--- src/rtl/reply_framer_pkg.sv ---
// Shared definitions for the reply framer: FSM states, default sizing and
// the header LEN helper.
package reply_framer_pkg;

  // Largest payload per packet; LEN = payload + 1 must still fit in a byte.
  localparam int MAX_LEN_DEF = 254;
  // Buffer address width; 2**AW_DEF must cover MAX_LEN_DEF.
  localparam int AW_DEF      = 8;

  typedef enum logic [2:0] {
    ST_IDLE     = 3'd0,
    ST_CAPTURE  = 3'd1,
    ST_HDR_LEN  = 3'd2,
    ST_HDR_MASK = 3'd3,
    ST_PAYLOAD  = 3'd4
  } state_e;

  // LEN byte of the header: stored payload count plus one for the mask byte.
  function automatic logic [7:0] len_byte(input logic [7:0] cnt);
    return cnt + 8'd1;
  endfunction

endpackage

--- src/rtl/reply_framer_if.sv ---
// Target-side reply bus and outbound FIFO write port of the reply framer.
//
// Handshakes: a source byte moves on any cycle where src_valid and src_ready
// are both high (src_last and src_mask are only meaningful on such a cycle).
// Toward the FIFO, one byte is written on every cycle reply_wr is high; the
// framer never raises reply_wr while reply_full is high and holds reply_data
// steady until the byte is written.
interface reply_framer_if;
  logic [7:0] src_mask;
  logic [7:0] src_data;
  logic       src_valid;
  logic       src_last;
  logic       src_ready;
  logic [7:0] reply_data;
  logic       reply_wr;
  logic       reply_full;

  // Traffic generator / FIFO model side.
  modport master (
    output src_mask, src_data, src_valid, src_last, reply_full,
    input  src_ready, reply_data, reply_wr
  );

  // Framer side.
  modport slave (
    input  src_mask, src_data, src_valid, src_last, reply_full,
    output src_ready, reply_data, reply_wr
  );
endinterface

--- src/rtl/reply_framer_buf.sv ---
// reply_buf: simple dual-port payload RAM, one write port and a registered
// read port on a single clock. No reset so it maps onto block RAM.
module reply_buf #(
  parameter int AW = 8
) (
  input  logic          clk,
  input  logic          we,
  input  logic [AW-1:0] waddr,
  input  logic [7:0]    wdata,
  input  logic [AW-1:0] raddr,
  output logic [7:0]    rdata
);

  logic [7:0] mem [2**AW];
  logic [7:0] rdata_q;

  // Synchronous write and registered read.
  always_ff @(posedge clk) begin
    if (we) mem[waddr] <= wdata;
    rdata_q <= mem[raddr];
  end

  assign rdata = rdata_q;

endmodule

--- src/rtl/reply_framer.sv ---
// reply_framer: buffers a reply packet from an on-chip target, then emits
// LEN, source mask and payload to the outbound FX2 FIFO.
module reply_framer
  import reply_framer_pkg::*;
#(
  parameter int MAX_LEN = MAX_LEN_DEF,
  parameter int AW      = AW_DEF
) (
  input  logic           clk,
  input  logic           reset_n,
  reply_framer_if.slave  bus,
  output logic           busy,
  output logic           overflow,
  output state_e         dbg_state
);

  localparam logic [AW:0] MAX_CNT = (AW+1)'(MAX_LEN);
  localparam logic [AW:0] ONE     = (AW+1)'(1);

  state_e        state_q, state_d;
  logic [AW:0]   cnt_q, cnt_d;
  logic [AW-1:0] rd_q, rd_d;
  logic [7:0]    mask_q, mask_d;
  logic          ovf_q, ovf_d;
  logic          rdy_en_q;

  logic          xfer;
  logic          emit;
  logic          wr;
  logic          buf_we;
  logic [AW-1:0] buf_waddr;
  logic [7:0]    buf_rdata;
  logic [7:0]    data;

  // Source side is open only while collecting, and never during reset.
  assign bus.src_ready = rdy_en_q & ((state_q == ST_IDLE) | (state_q == ST_CAPTURE));
  assign xfer          = bus.src_valid & bus.src_ready;
  assign emit          = (state_q == ST_HDR_LEN) | (state_q == ST_HDR_MASK) |
                         (state_q == ST_PAYLOAD);
  assign wr            = emit & ~bus.reply_full;

  // The RAM reads the next pointer value, so its output always reflects rd_q;
  // that acts as a prefetch and lets payload bytes stream back-to-back.
  reply_buf #(.AW(AW)) u_buf (
    .clk   (clk),
    .we    (buf_we),
    .waddr (buf_waddr),
    .wdata (bus.src_data),
    .raddr (rd_d),
    .rdata (buf_rdata)
  );

  // Next-state, counters, buffer write and emitted byte.
  always_comb begin
    state_d   = state_q;
    cnt_d     = cnt_q;
    rd_d      = rd_q;
    mask_d    = mask_q;
    ovf_d     = ovf_q;
    buf_we    = 1'b0;
    buf_waddr = cnt_q[AW-1:0];
    data      = 8'h00;
    unique case (state_q)
      ST_IDLE: begin
        if (xfer) begin
          mask_d    = bus.src_mask;
          buf_we    = 1'b1;
          buf_waddr = '0;
          cnt_d     = ONE;
          ovf_d     = 1'b0;
          rd_d      = '0;
          state_d   = bus.src_last ? ST_HDR_LEN : ST_CAPTURE;
        end
      end
      ST_CAPTURE: begin
        if (xfer) begin
          // Past MAX_LEN bytes are still accepted but dropped.
          if (cnt_q < MAX_CNT) begin
            buf_we = 1'b1;
            cnt_d  = cnt_q + ONE;
          end else begin
            ovf_d = 1'b1;
          end
          if (bus.src_last) state_d = ST_HDR_LEN;
        end
      end
      ST_HDR_LEN: begin
        data = len_byte(cnt_q[7:0]);
        if (wr) state_d = ST_HDR_MASK;
      end
      ST_HDR_MASK: begin
        data = mask_q;
        if (wr) state_d = ST_PAYLOAD;
      end
      ST_PAYLOAD: begin
        data = buf_rdata;
        if (wr) begin
          if ({1'b0, rd_q} == cnt_q - ONE) begin
            rd_d    = '0;
            state_d = ST_IDLE;
          end else begin
            rd_d = rd_q + 1'b1;
          end
        end
      end
      default: state_d = ST_IDLE;
    endcase
  end

  // State and counter registers.
  always_ff @(posedge clk or negedge reset_n) begin
    if (!reset_n) begin
      state_q  <= ST_IDLE;
      cnt_q    <= '0;
      rd_q     <= '0;
      mask_q   <= 8'h00;
      ovf_q    <= 1'b0;
      rdy_en_q <= 1'b0;
    end else begin
      state_q  <= state_d;
      cnt_q    <= cnt_d;
      rd_q     <= rd_d;
      mask_q   <= mask_d;
      ovf_q    <= ovf_d;
      rdy_en_q <= 1'b1;
    end
  end

  assign bus.reply_wr   = wr;
  assign bus.reply_data = data;
  assign busy           = (state_q != ST_IDLE);
  assign overflow       = ovf_q;
  assign dbg_state      = state_q;

endmodule
--- src/flat_wrapper.sv ---
// flat-port wrapper written by rule: the top's interface ports become plain ports
module reply_framer_flat import reply_framer_pkg::*;
#(
  parameter int MAX_LEN = MAX_LEN_DEF,
  parameter int AW      = AW_DEF
)
  (clk, reset_n, busy, overflow, dbg_state, bus_src_mask, bus_src_data, bus_src_valid, bus_src_last, bus_reply_full, bus_src_ready, bus_reply_data, bus_reply_wr);
  reply_framer_if bus_i ();
  input  logic clk;
  input  logic reset_n;
  output logic busy;
  output logic overflow;
  output state_e dbg_state;
  input wire logic [$bits(bus_i.src_mask)-1:0] bus_src_mask;
  input wire logic [$bits(bus_i.src_data)-1:0] bus_src_data;
  input wire logic [$bits(bus_i.src_valid)-1:0] bus_src_valid;
  input wire logic [$bits(bus_i.src_last)-1:0] bus_src_last;
  input wire logic [$bits(bus_i.reply_full)-1:0] bus_reply_full;
  output wire logic [$bits(bus_i.src_ready)-1:0] bus_src_ready;
  output wire logic [$bits(bus_i.reply_data)-1:0] bus_reply_data;
  output wire logic [$bits(bus_i.reply_wr)-1:0] bus_reply_wr;
  assign bus_i.src_mask = bus_src_mask;
  assign bus_i.src_data = bus_src_data;
  assign bus_i.src_valid = bus_src_valid;
  assign bus_i.src_last = bus_src_last;
  assign bus_i.reply_full = bus_reply_full;
  assign bus_src_ready = bus_i.src_ready;
  assign bus_reply_data = bus_i.reply_data;
  assign bus_reply_wr = bus_i.reply_wr;
  reply_framer #(.MAX_LEN(MAX_LEN), .AW(AW)) u_core (.clk(clk), .reset_n(reset_n), .bus(bus_i), .busy(busy), .overflow(overflow), .dbg_state(dbg_state));
endmodule
--- config.mk ---
export PLATFORM = ihp-sg13g2
export DESIGN_NAME = reply_framer_flat
export DESIGN_NICKNAME = d
export VERILOG_FILES = /design/src/rtl/reply_framer_pkg.sv /design/src/rtl/reply_framer_if.sv /design/src/rtl/reply_framer_buf.sv /design/src/rtl/reply_framer.sv /design/src/flat_wrapper.sv
export SDC_FILE = /design/constraint.sdc
export NUM_CORES = 2
export LEC_CHECK = 0
export ABC_AREA = 1
export BUFFER_PORTS_ARGS = -buffer_cell sg13g2_buf_2
export CAP_MARGIN = 10
export CORE_UTILIZATION = 30
export CTS_CLUSTER_SIZE = 4
export DETAILED_ROUTE_END_ITERATION = 6
export SLEW_MARGIN = 10
export SYNTH_ARGS = -nofsm -noshare
export SYNTH_HDL_FRONTEND = slang
export SYNTH_HIERARCHICAL = 1
export SYNTH_SLANG_ARGS = --single-unit
--- constraint.sdc ---
create_clock -name clk -period 3.3 [get_ports clk]
set_input_delay 0.66 -clock clk [delete_from_list [all_inputs] [get_ports clk]]
set_output_delay 0.66 -clock clk [all_outputs]
set_load 0.03 [all_outputs]
--- ihp-sg13g2_excerpts/config.mk ---
# From ihp-sg13g2/config.mk (excerpt)
# The design's config.mk overrides what is set with ?=.
export DONT_USE_CELLS += \
sg13g2_lgcp_1 \
sg13g2_sighold \
sg13g2_slgcp_1 \
sg13g2_dfrbp_2
export CORE_MARGIN ?= 17.5
export PLACE_DENSITY ?= 0.65
export MIN_ROUTING_LAYER    ?= Metal2
export MAX_ROUTING_LAYER    ?= Metal5
--- ihp-sg13g2_excerpts/tech.lef ---
# From ihp-sg13g2/lef/sg13g2_tech.lef (excerpt)
LAYER Metal1
  TYPE ROUTING ;
  DIRECTION HORIZONTAL ;
  PITCH 0.42 ;
  WIDTH 0.16 ;
END Metal1
LAYER Metal2
  TYPE ROUTING ;
  DIRECTION VERTICAL ;
  PITCH 0.48 ;
  WIDTH 0.20 ;
END Metal2
LAYER Metal3
  TYPE ROUTING ;
  DIRECTION HORIZONTAL ;
  PITCH 0.42 ;
  WIDTH 0.20 ;
END Metal3
LAYER Metal4
  TYPE ROUTING ;
  DIRECTION VERTICAL ;
  PITCH 0.48 ;
  WIDTH 0.20 ;
END Metal4
LAYER Metal5
  TYPE ROUTING ;
  DIRECTION HORIZONTAL ;
  PITCH 0.42 ;
  WIDTH 0.20 ;
END Metal5
# From ihp-sg13g2/lef/sg13g2_stdcell.lef (excerpt)
SITE CoreSite
  CLASS CORE ;
  SIZE 0.48 BY 3.78 ;
END CoreSite
--- ihp-sg13g2_excerpts/setRC.tcl ---
# From ihp-sg13g2/setRC.tcl (excerpt)
# Resistance in kohm and capacitance in pF, per um of wire. Final timing uses extracted values instead.
set_layer_rc -layer Metal2 -resistance 2.53519E-03 -capacitance 1.69121E-04
set_layer_rc -layer Metal3 -resistance 1.54329E-03 -capacitance 1.82832E-04
set_layer_rc -layer Metal4 -resistance 6.31424E-04 -capacitance 1.66454E-04
set_layer_rc -layer Metal5 -resistance 6.84051E-04 -capacitance 8.57431E-05
set_wire_rc -signal -resistance 2.07259E-03 -capacitance 1.73072E-04
set_wire_rc -clock -resistance 2.48603E-03 -capacitance 1.44812E-04
--- ihp-sg13g2_excerpts/cells.lib ---
/* Excerpt of the cell library that the flow read, with its values unchanged. It holds, for a
   selection of cell families, the type with the most instances after synthesis. Some cells of the
   worst setup path after layout are included. Some of that path's arcs have their delay table, in
   full. Further tables are examples, with their first few index points only. Everything else is
   left out. */
/* ihp-sg13g2/lib/sg13g2_stdcell_typ_1p20V_25C.lib */
library (sg13g2_stdcell_typ_1p20V_25C) {
  delay_model : table_lookup;
  capacitive_load_unit (1,pf);
  leakage_power_unit : "1pW";
  time_unit : "1ns";
  voltage_unit : "1V";
  nom_temperature : 25;
  nom_voltage : 1.2;
  operating_conditions (sg13g2_stdcell_typ_1p20V_25C) {
    process : 1;
    temperature : 25;
    voltage : 1.2;
  }
  lu_table_template (TIMING_DELAY_7x7ds1) {
    variable_1 : input_net_transition;
    variable_2 : total_output_net_capacitance;
  }
  power_lut_template (passive_POWER_7x1ds1) {
    variable_1 : input_transition_time;
  }
  cell (sg13g2_buf_4) {
    area : 14.5152;
    cell_leakage_power : 337.354;
    pin (X) {
      direction : "output";
      function : "A";
    }
    pin (A) {
      direction : "input";
      capacitance : 0.00370215;
      rise_capacitance : 0.0038592;
      fall_capacitance : 0.00354511;
    }
  }
  cell (sg13g2_buf_8) {
    area : 23.5872;
    pin (X) {
      direction : "output";
      function : "A";
      timing () {
        related_pin : "A";
        timing_sense : positive_unate;
        timing_type : combinational;
        cell_fall (TIMING_DELAY_7x7ds1) {
          index_1 ("0.0186, 0.0966, 0.174, 0.3294, 0.6408, 1.263, 2.5074");
          index_2 ("0.001, 0.1872, 0.312, 0.5184, 0.864, 1.44, 2.4");
          values ( \
            "0.0630408, 0.128584, 0.164302, 0.222447, 0.319423, 0.480942, 0.749679", \
            "0.100198, 0.166951, 0.202729, 0.260967, 0.357986, 0.519298, 0.787991", \
            "0.124937, 0.193854, 0.229647, 0.287936, 0.384826, 0.546217, 0.814808", \
            "0.160674, 0.234479, 0.270332, 0.328381, 0.425315, 0.58644, 0.855168", \
            "0.209615, 0.292884, 0.329405, 0.386781, 0.483137, 0.643491, 0.912004", \
            "0.270826, 0.368124, 0.405768, 0.465241, 0.5607, 0.720198, 0.98756", \
            "0.347584, 0.465706, 0.509064, 0.569767, 0.666411, 0.82741, 1.09411" \
          );
        }
      }
    }
    pin (A) {
      direction : "input";
      capacitance : 0.00856578;
      rise_capacitance : 0.00870885;
      fall_capacitance : 0.00842272;
    }
  }
  cell (sg13g2_dfrbpq_1) {
    area : 48.9888;
    cell_leakage_power : 510.516;
    pin (Q) {
      direction : "output";
      function : "IQ";
    }
    pin (CLK) {
      direction : "input";
      capacitance : 0.00276968;
      rise_capacitance : 0.00296935;
      fall_capacitance : 0.00253673;
      internal_power () {
        rise_power (passive_POWER_7x1ds1) {
          index_1 ("0.0186, 0.0966");
          values ( \
            "0.0110468, 0.0106605" \
          );
        }
      }
    }
    pin (D) {
      direction : "input";
      capacitance : 0.00141962;
      rise_capacitance : 0.00140953;
      fall_capacitance : 0.00142972;
    }
    pin (RESET_B) {
      direction : "input";
      capacitance : 0.00508666;
      rise_capacitance : 0.00509659;
      fall_capacitance : 0.00507838;
    }
    ff (IQ,IQN) {
      clear : "RESET_B'";
      clocked_on : "CLK";
      next_state : "D";
    }
  }
  cell (sg13g2_inv_1) {
    area : 5.4432;
    cell_leakage_power : 63.0032;
    pin (Y) {
      direction : "output";
      function : "!(A)";
    }
    pin (A) {
      direction : "input";
      capacitance : 0.00286745;
      rise_capacitance : 0.0029192;
      fall_capacitance : 0.00281571;
    }
  }
  cell (sg13g2_nand2_1) {
    area : 7.2576;
    cell_leakage_power : 81.2456;
    pin (Y) {
      direction : "output";
      function : "!(A*B)";
    }
    pin (A) {
      direction : "input";
      capacitance : 0.00288593;
      rise_capacitance : 0.00292764;
      fall_capacitance : 0.00284422;
    }
    pin (B) {
      direction : "input";
      capacitance : 0.00297812;
      rise_capacitance : 0.00309603;
      fall_capacitance : 0.0028602;
    }
  }
  cell (sg13g2_nand3_1) {
    area : 9.072;
    pin (Y) {
      direction : "output";
      function : "!(A*B*C)";
      timing () {
        related_pin : "B";
        timing_sense : negative_unate;
        timing_type : combinational;
        cell_fall (TIMING_DELAY_7x7ds1) {
          index_1 ("0.0186, 0.0966, 0.174, 0.3294, 0.6408, 1.263, 2.5074");
          index_2 ("0.001, 0.0234, 0.039, 0.0648, 0.108, 0.18, 0.3");
          values ( \
            "0.0533148, 0.188643, 0.281644, 0.435409, 0.692412, 1.12095, 1.83511", \
            "0.0793009, 0.223065, 0.316535, 0.470481, 0.727995, 1.15692, 1.87092", \
            "0.0964369, 0.254611, 0.349713, 0.504202, 0.761771, 1.19054, 1.9057", \
            "0.119542, 0.308527, 0.411013, 0.569884, 0.82877, 1.25777, 1.97299", \
            "0.151558, 0.395689, 0.514605, 0.689952, 0.960926, 1.39386, 2.10871", \
            "0.19783, 0.52577, 0.675432, 0.886294, 1.19177, 1.65365, 2.38264", \
            "0.268195, 0.709684, 0.911292, 1.18024, 1.55747, 2.09096, 2.88425" \
          );
        }
      }
    }
    pin (A) {
      direction : "input";
      capacitance : 0.00287977;
      rise_capacitance : 0.00291574;
      fall_capacitance : 0.0028438;
    }
    pin (B) {
      direction : "input";
      capacitance : 0.00300949;
      rise_capacitance : 0.00311491;
      fall_capacitance : 0.00290407;
    }
    pin (C) {
      direction : "input";
      capacitance : 0.00297917;
      rise_capacitance : 0.00310025;
      fall_capacitance : 0.00285809;
    }
  }
  cell (sg13g2_o21ai_1) {
    area : 9.072;
    cell_leakage_power : 126.64;
    pin (Y) {
      direction : "output";
      function : "!((A1+A2)*B1)";
    }
    pin (A1) {
      direction : "input";
      capacitance : 0.00337155;
      rise_capacitance : 0.00346418;
      fall_capacitance : 0.00327892;
    }
    pin (A2) {
      direction : "input";
      capacitance : 0.0033406;
      rise_capacitance : 0.00352754;
      fall_capacitance : 0.00315366;
    }
    pin (B1) {
      direction : "input";
      capacitance : 0.00320963;
      rise_capacitance : 0.00329962;
      fall_capacitance : 0.00311964;
    }
  }
}
After elaboration in Yosys (flattened, before gate mapping)
Memory sizes are Yosys's and may differ from the RTL's. A register that Yosys moved wholly into a read port is not among the register bits. Index checks and enable logic that the tools add are counted.

Add/subtract/negate cells: 4. Multiply operators: 0. Divide/modulo/power cells: 0. $lt $le $gt $ge: 1. Equality and inequality tests: 14. Shifts and indexed selects: 0. Muxes and demuxes: 30. Bitwise gates (word level): 7. Reductions and logical operators: 7.

Operators by type and width (number): $mux 8 (5); $mux 9 (3); $pmux 8 s3 (1); $mux 3 (7); $pmux 9 s2 (1); $add 8x1->8 const B (2); $pmux 8 s2 (1); $pmux 3 s5 (1); $ne 2x2->1 const B (7); $add 9x1->9 const B (1); $eq 8x9->1 (1); $lt 9x8->1 const B (1); $sub 9x1->9 const B (1); $mux 1 (8); $reduce_and 4->1 (2); $reduce_and 7->1 (1); $eq 3x2->1 const B (2); $ne 2x1->1 const B (2); $pmux 1 s2 (2); $and 1x1->1 (3); $eq 3x1->1 const B (1); $eq 3x3->1 const B (1); $logic_not 3->1 (1); $or 1x1->1 (3); other kinds (5) (5).

Flip-flop bits (word level): 30. Latch bits: 0. RAM bits: 2048. Memory bits (read-only): 0. Word-level logic and storage cells: 70. Memories: 1.

Memory list: u_core.u_buf.mem (words 256, bits a word 8, rd ports 1, clocked after Yosys merged registers in 1, write ports 1, RTL line reply_framer_buf.sv:14) `logic [7:0] mem [2**AW];`.

Logic depth before layout (Yosys ltp)
Depth in word-level cells: 8. Depth in mapped cells: 30.

Modules after synthesis
The synthesis kept the hierarchy.

By module, submodules not included: reply_buf (times used 1, cells an instance 12180, area each 199604.0 um2, seq. area each 100721.0 um2); reply_framer (times used 1, cells an instance 253, area each 3458.2 um2, seq. area each 1469.7 um2).

Worst setup path after synthesis
OpenSTA, ideal clock, no wires.

Path type: flip-flop to flip-flop. Start: reg u_core.state_q[1], in the netlist u_core/dbg_state[1]. End: reg u_core.u_buf.rdata_q[7], in the netlist u_core/u_buf/rdata[7], read port of u_core.u_buf.mem. Library setup time: 0.118 ns. Arrival time: 2.284 ns. Required time: 3.182 ns. Setup slack: 0.898 ns. Stages on the path, launching flop included: 26. Buffers on the path: 6. Period minus slack after synthesis: 2.402 ns. Path through: dfrbpq_1 > nor2_1 > inv_1 > nor2b_1 > nand2_1 > inv_1 > nor2_1 > inv_1 > nand3b_1 > buf_1 > nand2_1 > o21ai_1 > buf_16 > buf_16 > buf_16 > buf_16 > buf_16 > o21ai_1 > nand2_2 > nand2_2 > nand3_1 > nand3_1 > nand3_1 > nand3_1 > nand3_1 > nand2_2.

Cells in the longest elaborated chain, start to end: 6. Elaborated cells between the ends (all ways): 14.

RTL lines: from (decl) (RTL line reply_framer.sv:20) `state_e state_q, state_d;`; from (signal assigned) (RTL line reply_framer.sv:120) `state_q <= state_d;`; $eq 3x1->1 or $logic_not 3->1 (tied branches) (RTL line reply_framer.sv:36) `assign bus.src_ready = rdy_en_q & ((state_q == ST_IDLE) | (state_q == ST_CAPTURE));`; $or 1x1->1 (*) (RTL line reply_framer.sv:36); $and 1x1->1 (*) (RTL line reply_framer.sv:36); named net bus_src_ready (RTL line flat_wrapper.sv:19) `output wire logic [$bits(bus_i.src_ready)-1:0] bus_src_ready;`; $and 1x1->1 (*) (RTL line reply_framer.sv:37) `assign xfer = bus.src_valid & bus.src_ready;`; $mux 8 (*) (RTL line reply_framer.sv:65) `if (xfer) begin`; $pmux 8 s2 (*) (RTL line reply_framer.sv:63) `unique case (state_q)`; named net u_core.rd_d[2] (RTL line reply_framer.sv:22) `logic [AW-1:0] rd_q, rd_d;`; to (decl) (RTL line reply_framer_buf.sv:15) `logic [7:0] rdata_q;`.

The timed path passes the listed nets; every way through them passes the cells marked *. A chain may end at the register's enable or synchronous reset.

Final worst setup path
Start: reg u_core.cnt_q[0]. End: reg u_core.u_buf.rdata_q[5], in the netlist u_core/u_buf/rdata[5], read port of u_core.u_buf.mem.

Cells in the longest elaborated chain, start to end: 5.

RTL lines: from (decl) (RTL line reply_framer.sv:21) `logic [AW:0] cnt_q, cnt_d;`; from (signal assigned) (RTL line reply_framer.sv:121) `cnt_q <= cnt_d;`; $sub 9x1->9 (RTL line reply_framer.sv:98) `if ({1'b0, rd_q} == cnt_q - ONE) begin`; $eq 8x9->1 (RTL line reply_framer.sv:98); $mux 8 (RTL line reply_framer.sv:98); $mux 8 (RTL line reply_framer.sv:97) `if (wr) begin`; $pmux 8 s2 (RTL line reply_framer.sv:63); named net u_core.rd_d[2] (RTL line reply_framer.sv:22).

The timed path passes the listed nets, and every way through them passes these cells.

Cells and area after synthesis, for the excerpt's cell types
Cells by type: nand2_1 (number 3050, area of all instances 22135.7 um2); o21ai_1 (number 2306, area of all instances 20920.0 um2); dfrbpq_1 (number 2086, area of all instances 102190.6 um2); nand3_1 (number 1281, area of all instances 11621.2 um2); buf_4 (number 462, area of all instances 6706.0 um2); inv_1 (number 444, area of all instances 2416.8 um2); buf_8 (number 404, area of all instances 9529.2 um2); types not in the excerpt (27) (number 2400, area of all instances 27542.6 um2); all cells (number 12433, area of all instances 203062.2 um2).

Slew, load and delay along the final worst setup path
Extracted parasitics: loads include the wires, and delays are computed at the effective capacitance, not at the whole load.

Path type: flip-flop to flip-flop. Launch clock arrival: 0.4789 ns.

Arcs: dfrbpq_2 (pins CLK -> Q, transitions rise -> fall, input wire delay 0.0000 ns, input transition 0.0195 ns, load 0.0110 pF, arc delay 0.1808 ns); nor2_2 (pins A -> Y, transitions fall -> rise, input wire delay 0.0002 ns, input transition 0.0303 ns, load 0.0063 pF, arc delay 0.0590 ns); nand3_1 (pins B -> Y, transitions rise -> fall, input wire delay 0.0000 ns, input transition 0.0454 ns, load 0.0169 pF, arc delay 0.1604 ns); nor2b_2 (pins A -> Y, transitions fall -> rise, input wire delay 0.0002 ns, input transition 0.1588 ns, load 0.0105 pF, arc delay 0.0948 ns); nand3_1 (pins A -> Y, transitions rise -> fall, input wire delay 0.0001 ns, input transition 0.0800 ns, load 0.0078 pF, arc delay 0.1079 ns); buf_2 (pins A -> X, transitions fall -> fall, input wire delay 0.0000 ns, input transition 0.0962 ns, load 0.0166 pF, arc delay 0.1183 ns); buf_1 (pins A -> X, transitions fall -> fall, input wire delay 0.0002 ns, input transition 0.0391 ns, load 0.0042 pF, arc delay 0.0692 ns); nand3_1 (pins B -> Y, transitions fall -> rise, input wire delay 0.0000 ns, input transition 0.0235 ns, load 0.0037 pF, arc delay 0.0390 ns); nand3_1 (pins A -> Y, transitions rise -> fall, input wire delay 0.0000 ns, input transition 0.0459 ns, load 0.0098 pF, arc delay 0.1078 ns); nor2_2 (pins A -> Y, transitions fall -> rise, input wire delay 0.0001 ns, input transition 0.1034 ns, load 0.0083 pF, arc delay 0.0882 ns); nand3_1 (pins A -> Y, transitions rise -> fall, input wire delay 0.0001 ns, input transition 0.0577 ns, load 0.0069 pF, arc delay 0.0939 ns); nand2_2 (pins A -> Y, transitions fall -> rise, input wire delay 0.0000 ns, input transition 0.0830 ns, load 0.0103 pF, arc delay 0.0532 ns); [6 not listed]; buf_8 (pins A -> X, transitions fall -> fall, input wire delay 0.0017 ns, input transition 0.0377 ns, load 0.0438 pF, arc delay 0.0867 ns); buf_1 (pins A -> X, transitions fall -> fall, input wire delay 0.0016 ns, input transition 0.0314 ns, load 0.0286 pF, arc delay 0.1248 ns); nand2b_1 (pins B -> Y, transitions fall -> rise, input wire delay 0.0003 ns, input transition 0.0942 ns, load 0.0047 pF, arc delay 0.0650 ns); nand3_1 (pins B -> Y, transitions rise -> fall, input wire delay 0.0000 ns, input transition 0.0475 ns, load 0.0043 pF, arc delay 0.0834 ns); nand3_1 (pins C -> Y, transitions fall -> rise, input wire delay 0.0000 ns, input transition 0.0702 ns, load 0.0093 pF, arc delay 0.0786 ns); nand3_1 (pins B -> Y, transitions rise -> fall, input wire delay 0.0002 ns, input transition 0.0640 ns, load 0.0235 pF, arc delay 0.2091 ns); nand3_1 (pins A -> Y, transitions fall -> rise, input wire delay 0.0008 ns, input transition 0.2109 ns, load 0.0042 pF, arc delay 0.0809 ns); nand3_1 (pins B -> Y, transitions rise -> fall, input wire delay 0.0000 ns, input transition 0.0654 ns, load 0.0089 pF, arc delay 0.1181 ns); nand3_1 (pins A -> Y, transitions fall -> rise, input wire delay 0.0001 ns, input transition 0.0990 ns, load 0.0036 pF, arc delay 0.0595 ns); nand3_1 (pins B -> Y, transitions rise -> fall, input wire delay 0.0000 ns, input transition 0.0444 ns, load 0.0172 pF, arc delay 0.1619 ns); buf_8 (pins A -> X, transitions fall -> fall, input wire delay 0.0004 ns, input transition 0.1714 ns, load 0.0297 pF, arc delay 0.1345 ns); nand2_2 (pins B -> Y, transitions fall -> rise, input wire delay 0.0013 ns, input transition 0.0321 ns, load 0.0038 pF, arc delay 0.0330 ns).

Arrival time: 3.5434 ns. Required time: 3.6610 ns. Setup slack: 0.1176 ns.

==> out/summary.md <==
Wire length on Metal3: 215200 um. From bottom edge to top edge, the die measures 857.7 um. The run gives 0.7357 mm^2 as the total die area. The tools report the clock root buffer as buf_16. The multi-input combinational cells in the finished layout cover a total of 0.07329 mm^2. The worst hold path was traced through 2 stages.

The routed length per placed instance is 29.28 um. The number of cell rows was 217. Setup repair after global routing could not meet its margin everywhere.

The worst hold path belongs to the class register to register. The later pin in the worst-skew pair is clocked with a latency of 490 ps. The average instance area after synthesis was 16.33 um^2; the first-pass GRT wire length was 691400 um. Together, buffers and inverters on the worst path number 10.

After clock tree synthesis, the flow added hold-fix buffers numbering 0. The final HPWL from detailed placement came out at 350600 um. The tools report the number of cells after detailed placement as 15359.

After detailed routing, the wire length on Metal2 is 233400 um. The global-route usage over all layers was 7.926%. The proportion of netlist area held by the largest area contributor was 50.32%.

Yosys printed 5 warnings. The final-layout setup total negative slack was 0 ps. The logs give 0 for the final max-slew violation count and 0 for the number of max-capacitance violations reported.

The worst hold path begins at u_core/overflow. Measured along the x axis, the die boundary spans 857.7 um. The flow inserted 0 tap cells. Sorting the synthesized cells by area gives the leading types as dfrbpq_1 50%, nand2_1 11%, o21ai_1 10%. Diode insertion count for antenna repair: 0. The clock net in this run drives a total of 2086 sinks. The tools report the via count of the first global-routing pass as 92087. Startpoint of the worst register-to-register path: u_core/cnt_q[0]. Based on the critical path, the design can be clocked at up to 314.2 MHz. Across all setup checks in the final design, the least slack found is 117.6 ps. Of all nets on the critical path, the largest fanout is 8. The cell count after synthesis came out at 12433.

Cells with a size suffix above 1 make up 10.95% of the layout. The data required time at the worst endpoint was 3660 ps; the number of DRC violations after detailed-routing iteration 0 was 5919. STA classifies the critical path endpoint as a register.

Cell accounting for the most synthesized area: dfrbpq_1. In the routed layout, each cell is associated on average with a via count of 5.798. The count of cells in the finished layout, fillers not included, comes to 16162.

The flow ran to the end, but the final reports show violations. The final reports fail on fanout limit. In the routed design, unresolved DRC markers number 0.

The length in cells of the worst reg-to-reg path was 29; the CTS buffer count was 659. The largest single stage delay on the critical path is 210 ps. The critical path startpoint category was a register. Post-synthesis cell area: 0.2031 mm^2. Maximum number of pins on one net before global-route repair: 17. Flip-flop and latch count after synthesis: 2086. The synthesized netlist contains 34 unique library cells.

Counting buffers and inverters, the worst setup path is 29 cells deep. After global routing the overflow that remains totals 0. The setup path with the least slack is of type register to register. The tools report the count of endpoints failing hold in the final timing report as 0.

The total leakage power came out at 28290 nW. Before CTS, the worst setup slack after placement is -231.8 ps. Across the VDD grid, the largest voltage drop is 20940 uV. In the final layout, flip-flops and latches occupy 0.1022 mm^2. The congestion estimate from routability-driven global placement came to 0.4785. The logs give 16066 for the net total in the final layout and 36 for the number of I/O pins. Count of endpoints failing setup in the final report: 0. The standard cell core area came out at 0.6745 mm^2. By count the netlist is led by 3050 x nand2_1, 2306 x o21ai_1, 2086 x dfrbpq_1. Arrival time reported for the critical path endpoint: 3540 ps. The detailed-routing iteration count for the pre-antenna-repair pass came out at 7. The slowest stage of the critical path is the nand3_1 cell.

For this design the ratio of total power to cell area is 344.5 mW/mm^2. Of the available clock period, the critical path in the final layout requires 96.44%. Counting I/O delays and the setup requirement, the final critical path takes 3182 ps. The number of H-tree branching levels was 7.

For the number of antenna violations at the first check in global routing, the log shows 15. Relative to the synthesized area, the layout overhead comes to 23.70%. The tools report the number of vias after detailed routing as 93709. Critical path launch point: u_core/cnt_q[0]. Headroom to the max-slew limit came out at 75.76%. Dominant cell by count in the synthesized netlist: nand2_1. The detail route stage leaves a number of antenna-violating nets equal to 0. The share of the Yosys chip area taken by registers is 50.32%.

Setup skew after layout: 21.34 ps. The primary flip-flop cell chosen by synthesis mapping was dfrbpq_1. The logs give 30.11% for the initial core utilization and 8 for the max-fanout violation count. The total of buffers placed on input and output ports was 35; the post-CTS clock slew at the launch and capture registers of the worst setup and hold paths was 20 ps.

For this block, the routed nets add up to 473200 um of wire. The routed design uses 24050 um of Metal4 wire. TritonCTS built the clock tree. The family with the most delay on the worst path was simple AND/OR/NAND/NOR gates. Number of fill cells in the layout: 41716.

The cell that appears most often on the critical path is nand3_1. At the pin with the least slew margin, the transition time is 607.8 ps. The longest clock path from root to sink contains 4 buffers.
## where the power goes
group          switching, W  internal (W)
combinational       0.00302       0.00171
clock                0.0118        0.0340
sequential         0.000389        0.0356
## what timing repair did
item,in CTS,in global routing
pin swaps,18,118
setup buffers,12,21
gates resized for setup,21,175
setup endpoints to repair,8,8
## worst paths after layout
kind / endpoint / slack, ps
setup / recovery: u_core/u_buf/rdata[5] / 120
hold / removal: u_core/overflow / 280
setup reg to reg: u_core/u_buf/rdata[5] / 120
hold reg to reg: u_core/overflow / 280
max in group asynchronous: u_core/rd_q[2] / 2220
min in group asynchronous: u_core/cnt_q[8] / 420
## flip-flops by register name, summed over array words and instances (netlist names)
signal / flops
u_core/u_buf/mem: 2048
u_core/cnt_q: 9
u_core/mask_q: 8
u_core/rd_q: 8
u_core/u_buf/rdata: 8
u_core/dbg_state: 3
u_core/overflow: 1
u_core/rdy_en_q: 1
## cell type report
cell class,count,share of cell area (%)
Tie cell,2057,5.943
Timing Repair Buffer,2187,9.139
Sequential cell,2086,40.69
Clock buffer,777,14.03
Multi-Input combinational cell,8600,29.18
Inverter,454,1.020
Clock inverter,1,0.002889
## layer usage
| layer | part of all wire [%] | track usage [%] | vias up |
|---|---|---|---|
| Metal5 | 0.12 | 0 | - |
| Metal4 | 5.1 | 0.3002 | 65 |
| Metal3 | 45 | 13.28 | 2737 |
| Metal2 | 49 | 18.55 | 43140 |
| Metal1 | - | - | 47767 |
## tightest hold or removal path, delay by kind of cell, from the launching register on
family | cells | cell delay [ps]
flops | 1 | 170
compound gates | 1 | 50
simple gates | 1 | 30
## layout by cell type (no fill, tap or decap), drive strengths merged
cell type	count
a21oi	336
nor3	85
o21ai	2306
nand2	3166
and3	1
dfrbpq	2086
nand3	1281
tiehi	2057
nor2	375
nor4	1
xnor2	13
and2	3
a21o	5
nor2b	13
inv	455
xor2	4
mux2	8
nand3b	219
nand2b	780
buf	2964
nand4	4
## kinds of logic after synthesis
kind of cell	share of synthesized area [%]
AOI/OAI and AO/OA	11.90
xor gates and xnor gates	0.1215
buffers and inverters	13.62
DFF	50.32
muxes	0.07148
other	0.007148
and+or+nand+nor	23.95
## per-stage QoR
| step | cell area, um^2 | total power, W | hold slack [ps] | util, % |
|---|---|---|---|---|
| after CTS | 250000 | 0.08641 | 190.0 | 37.06 |
| after global placement | 214500 | 0.04075 | 274.8 | 31.80 |
| after floorplan | 218000 | 0.03927 | 264.0 | - |
| after global routing | 251200 | 0.08834 | 191.9 | 37.24 |
| after detailed placement | 214500 | 0.04078 | 278.1 | 31.80 |
| final | 251200 | 0.08653 | 281.3 | 37.24 |
(Power assumes the default switching activity.)
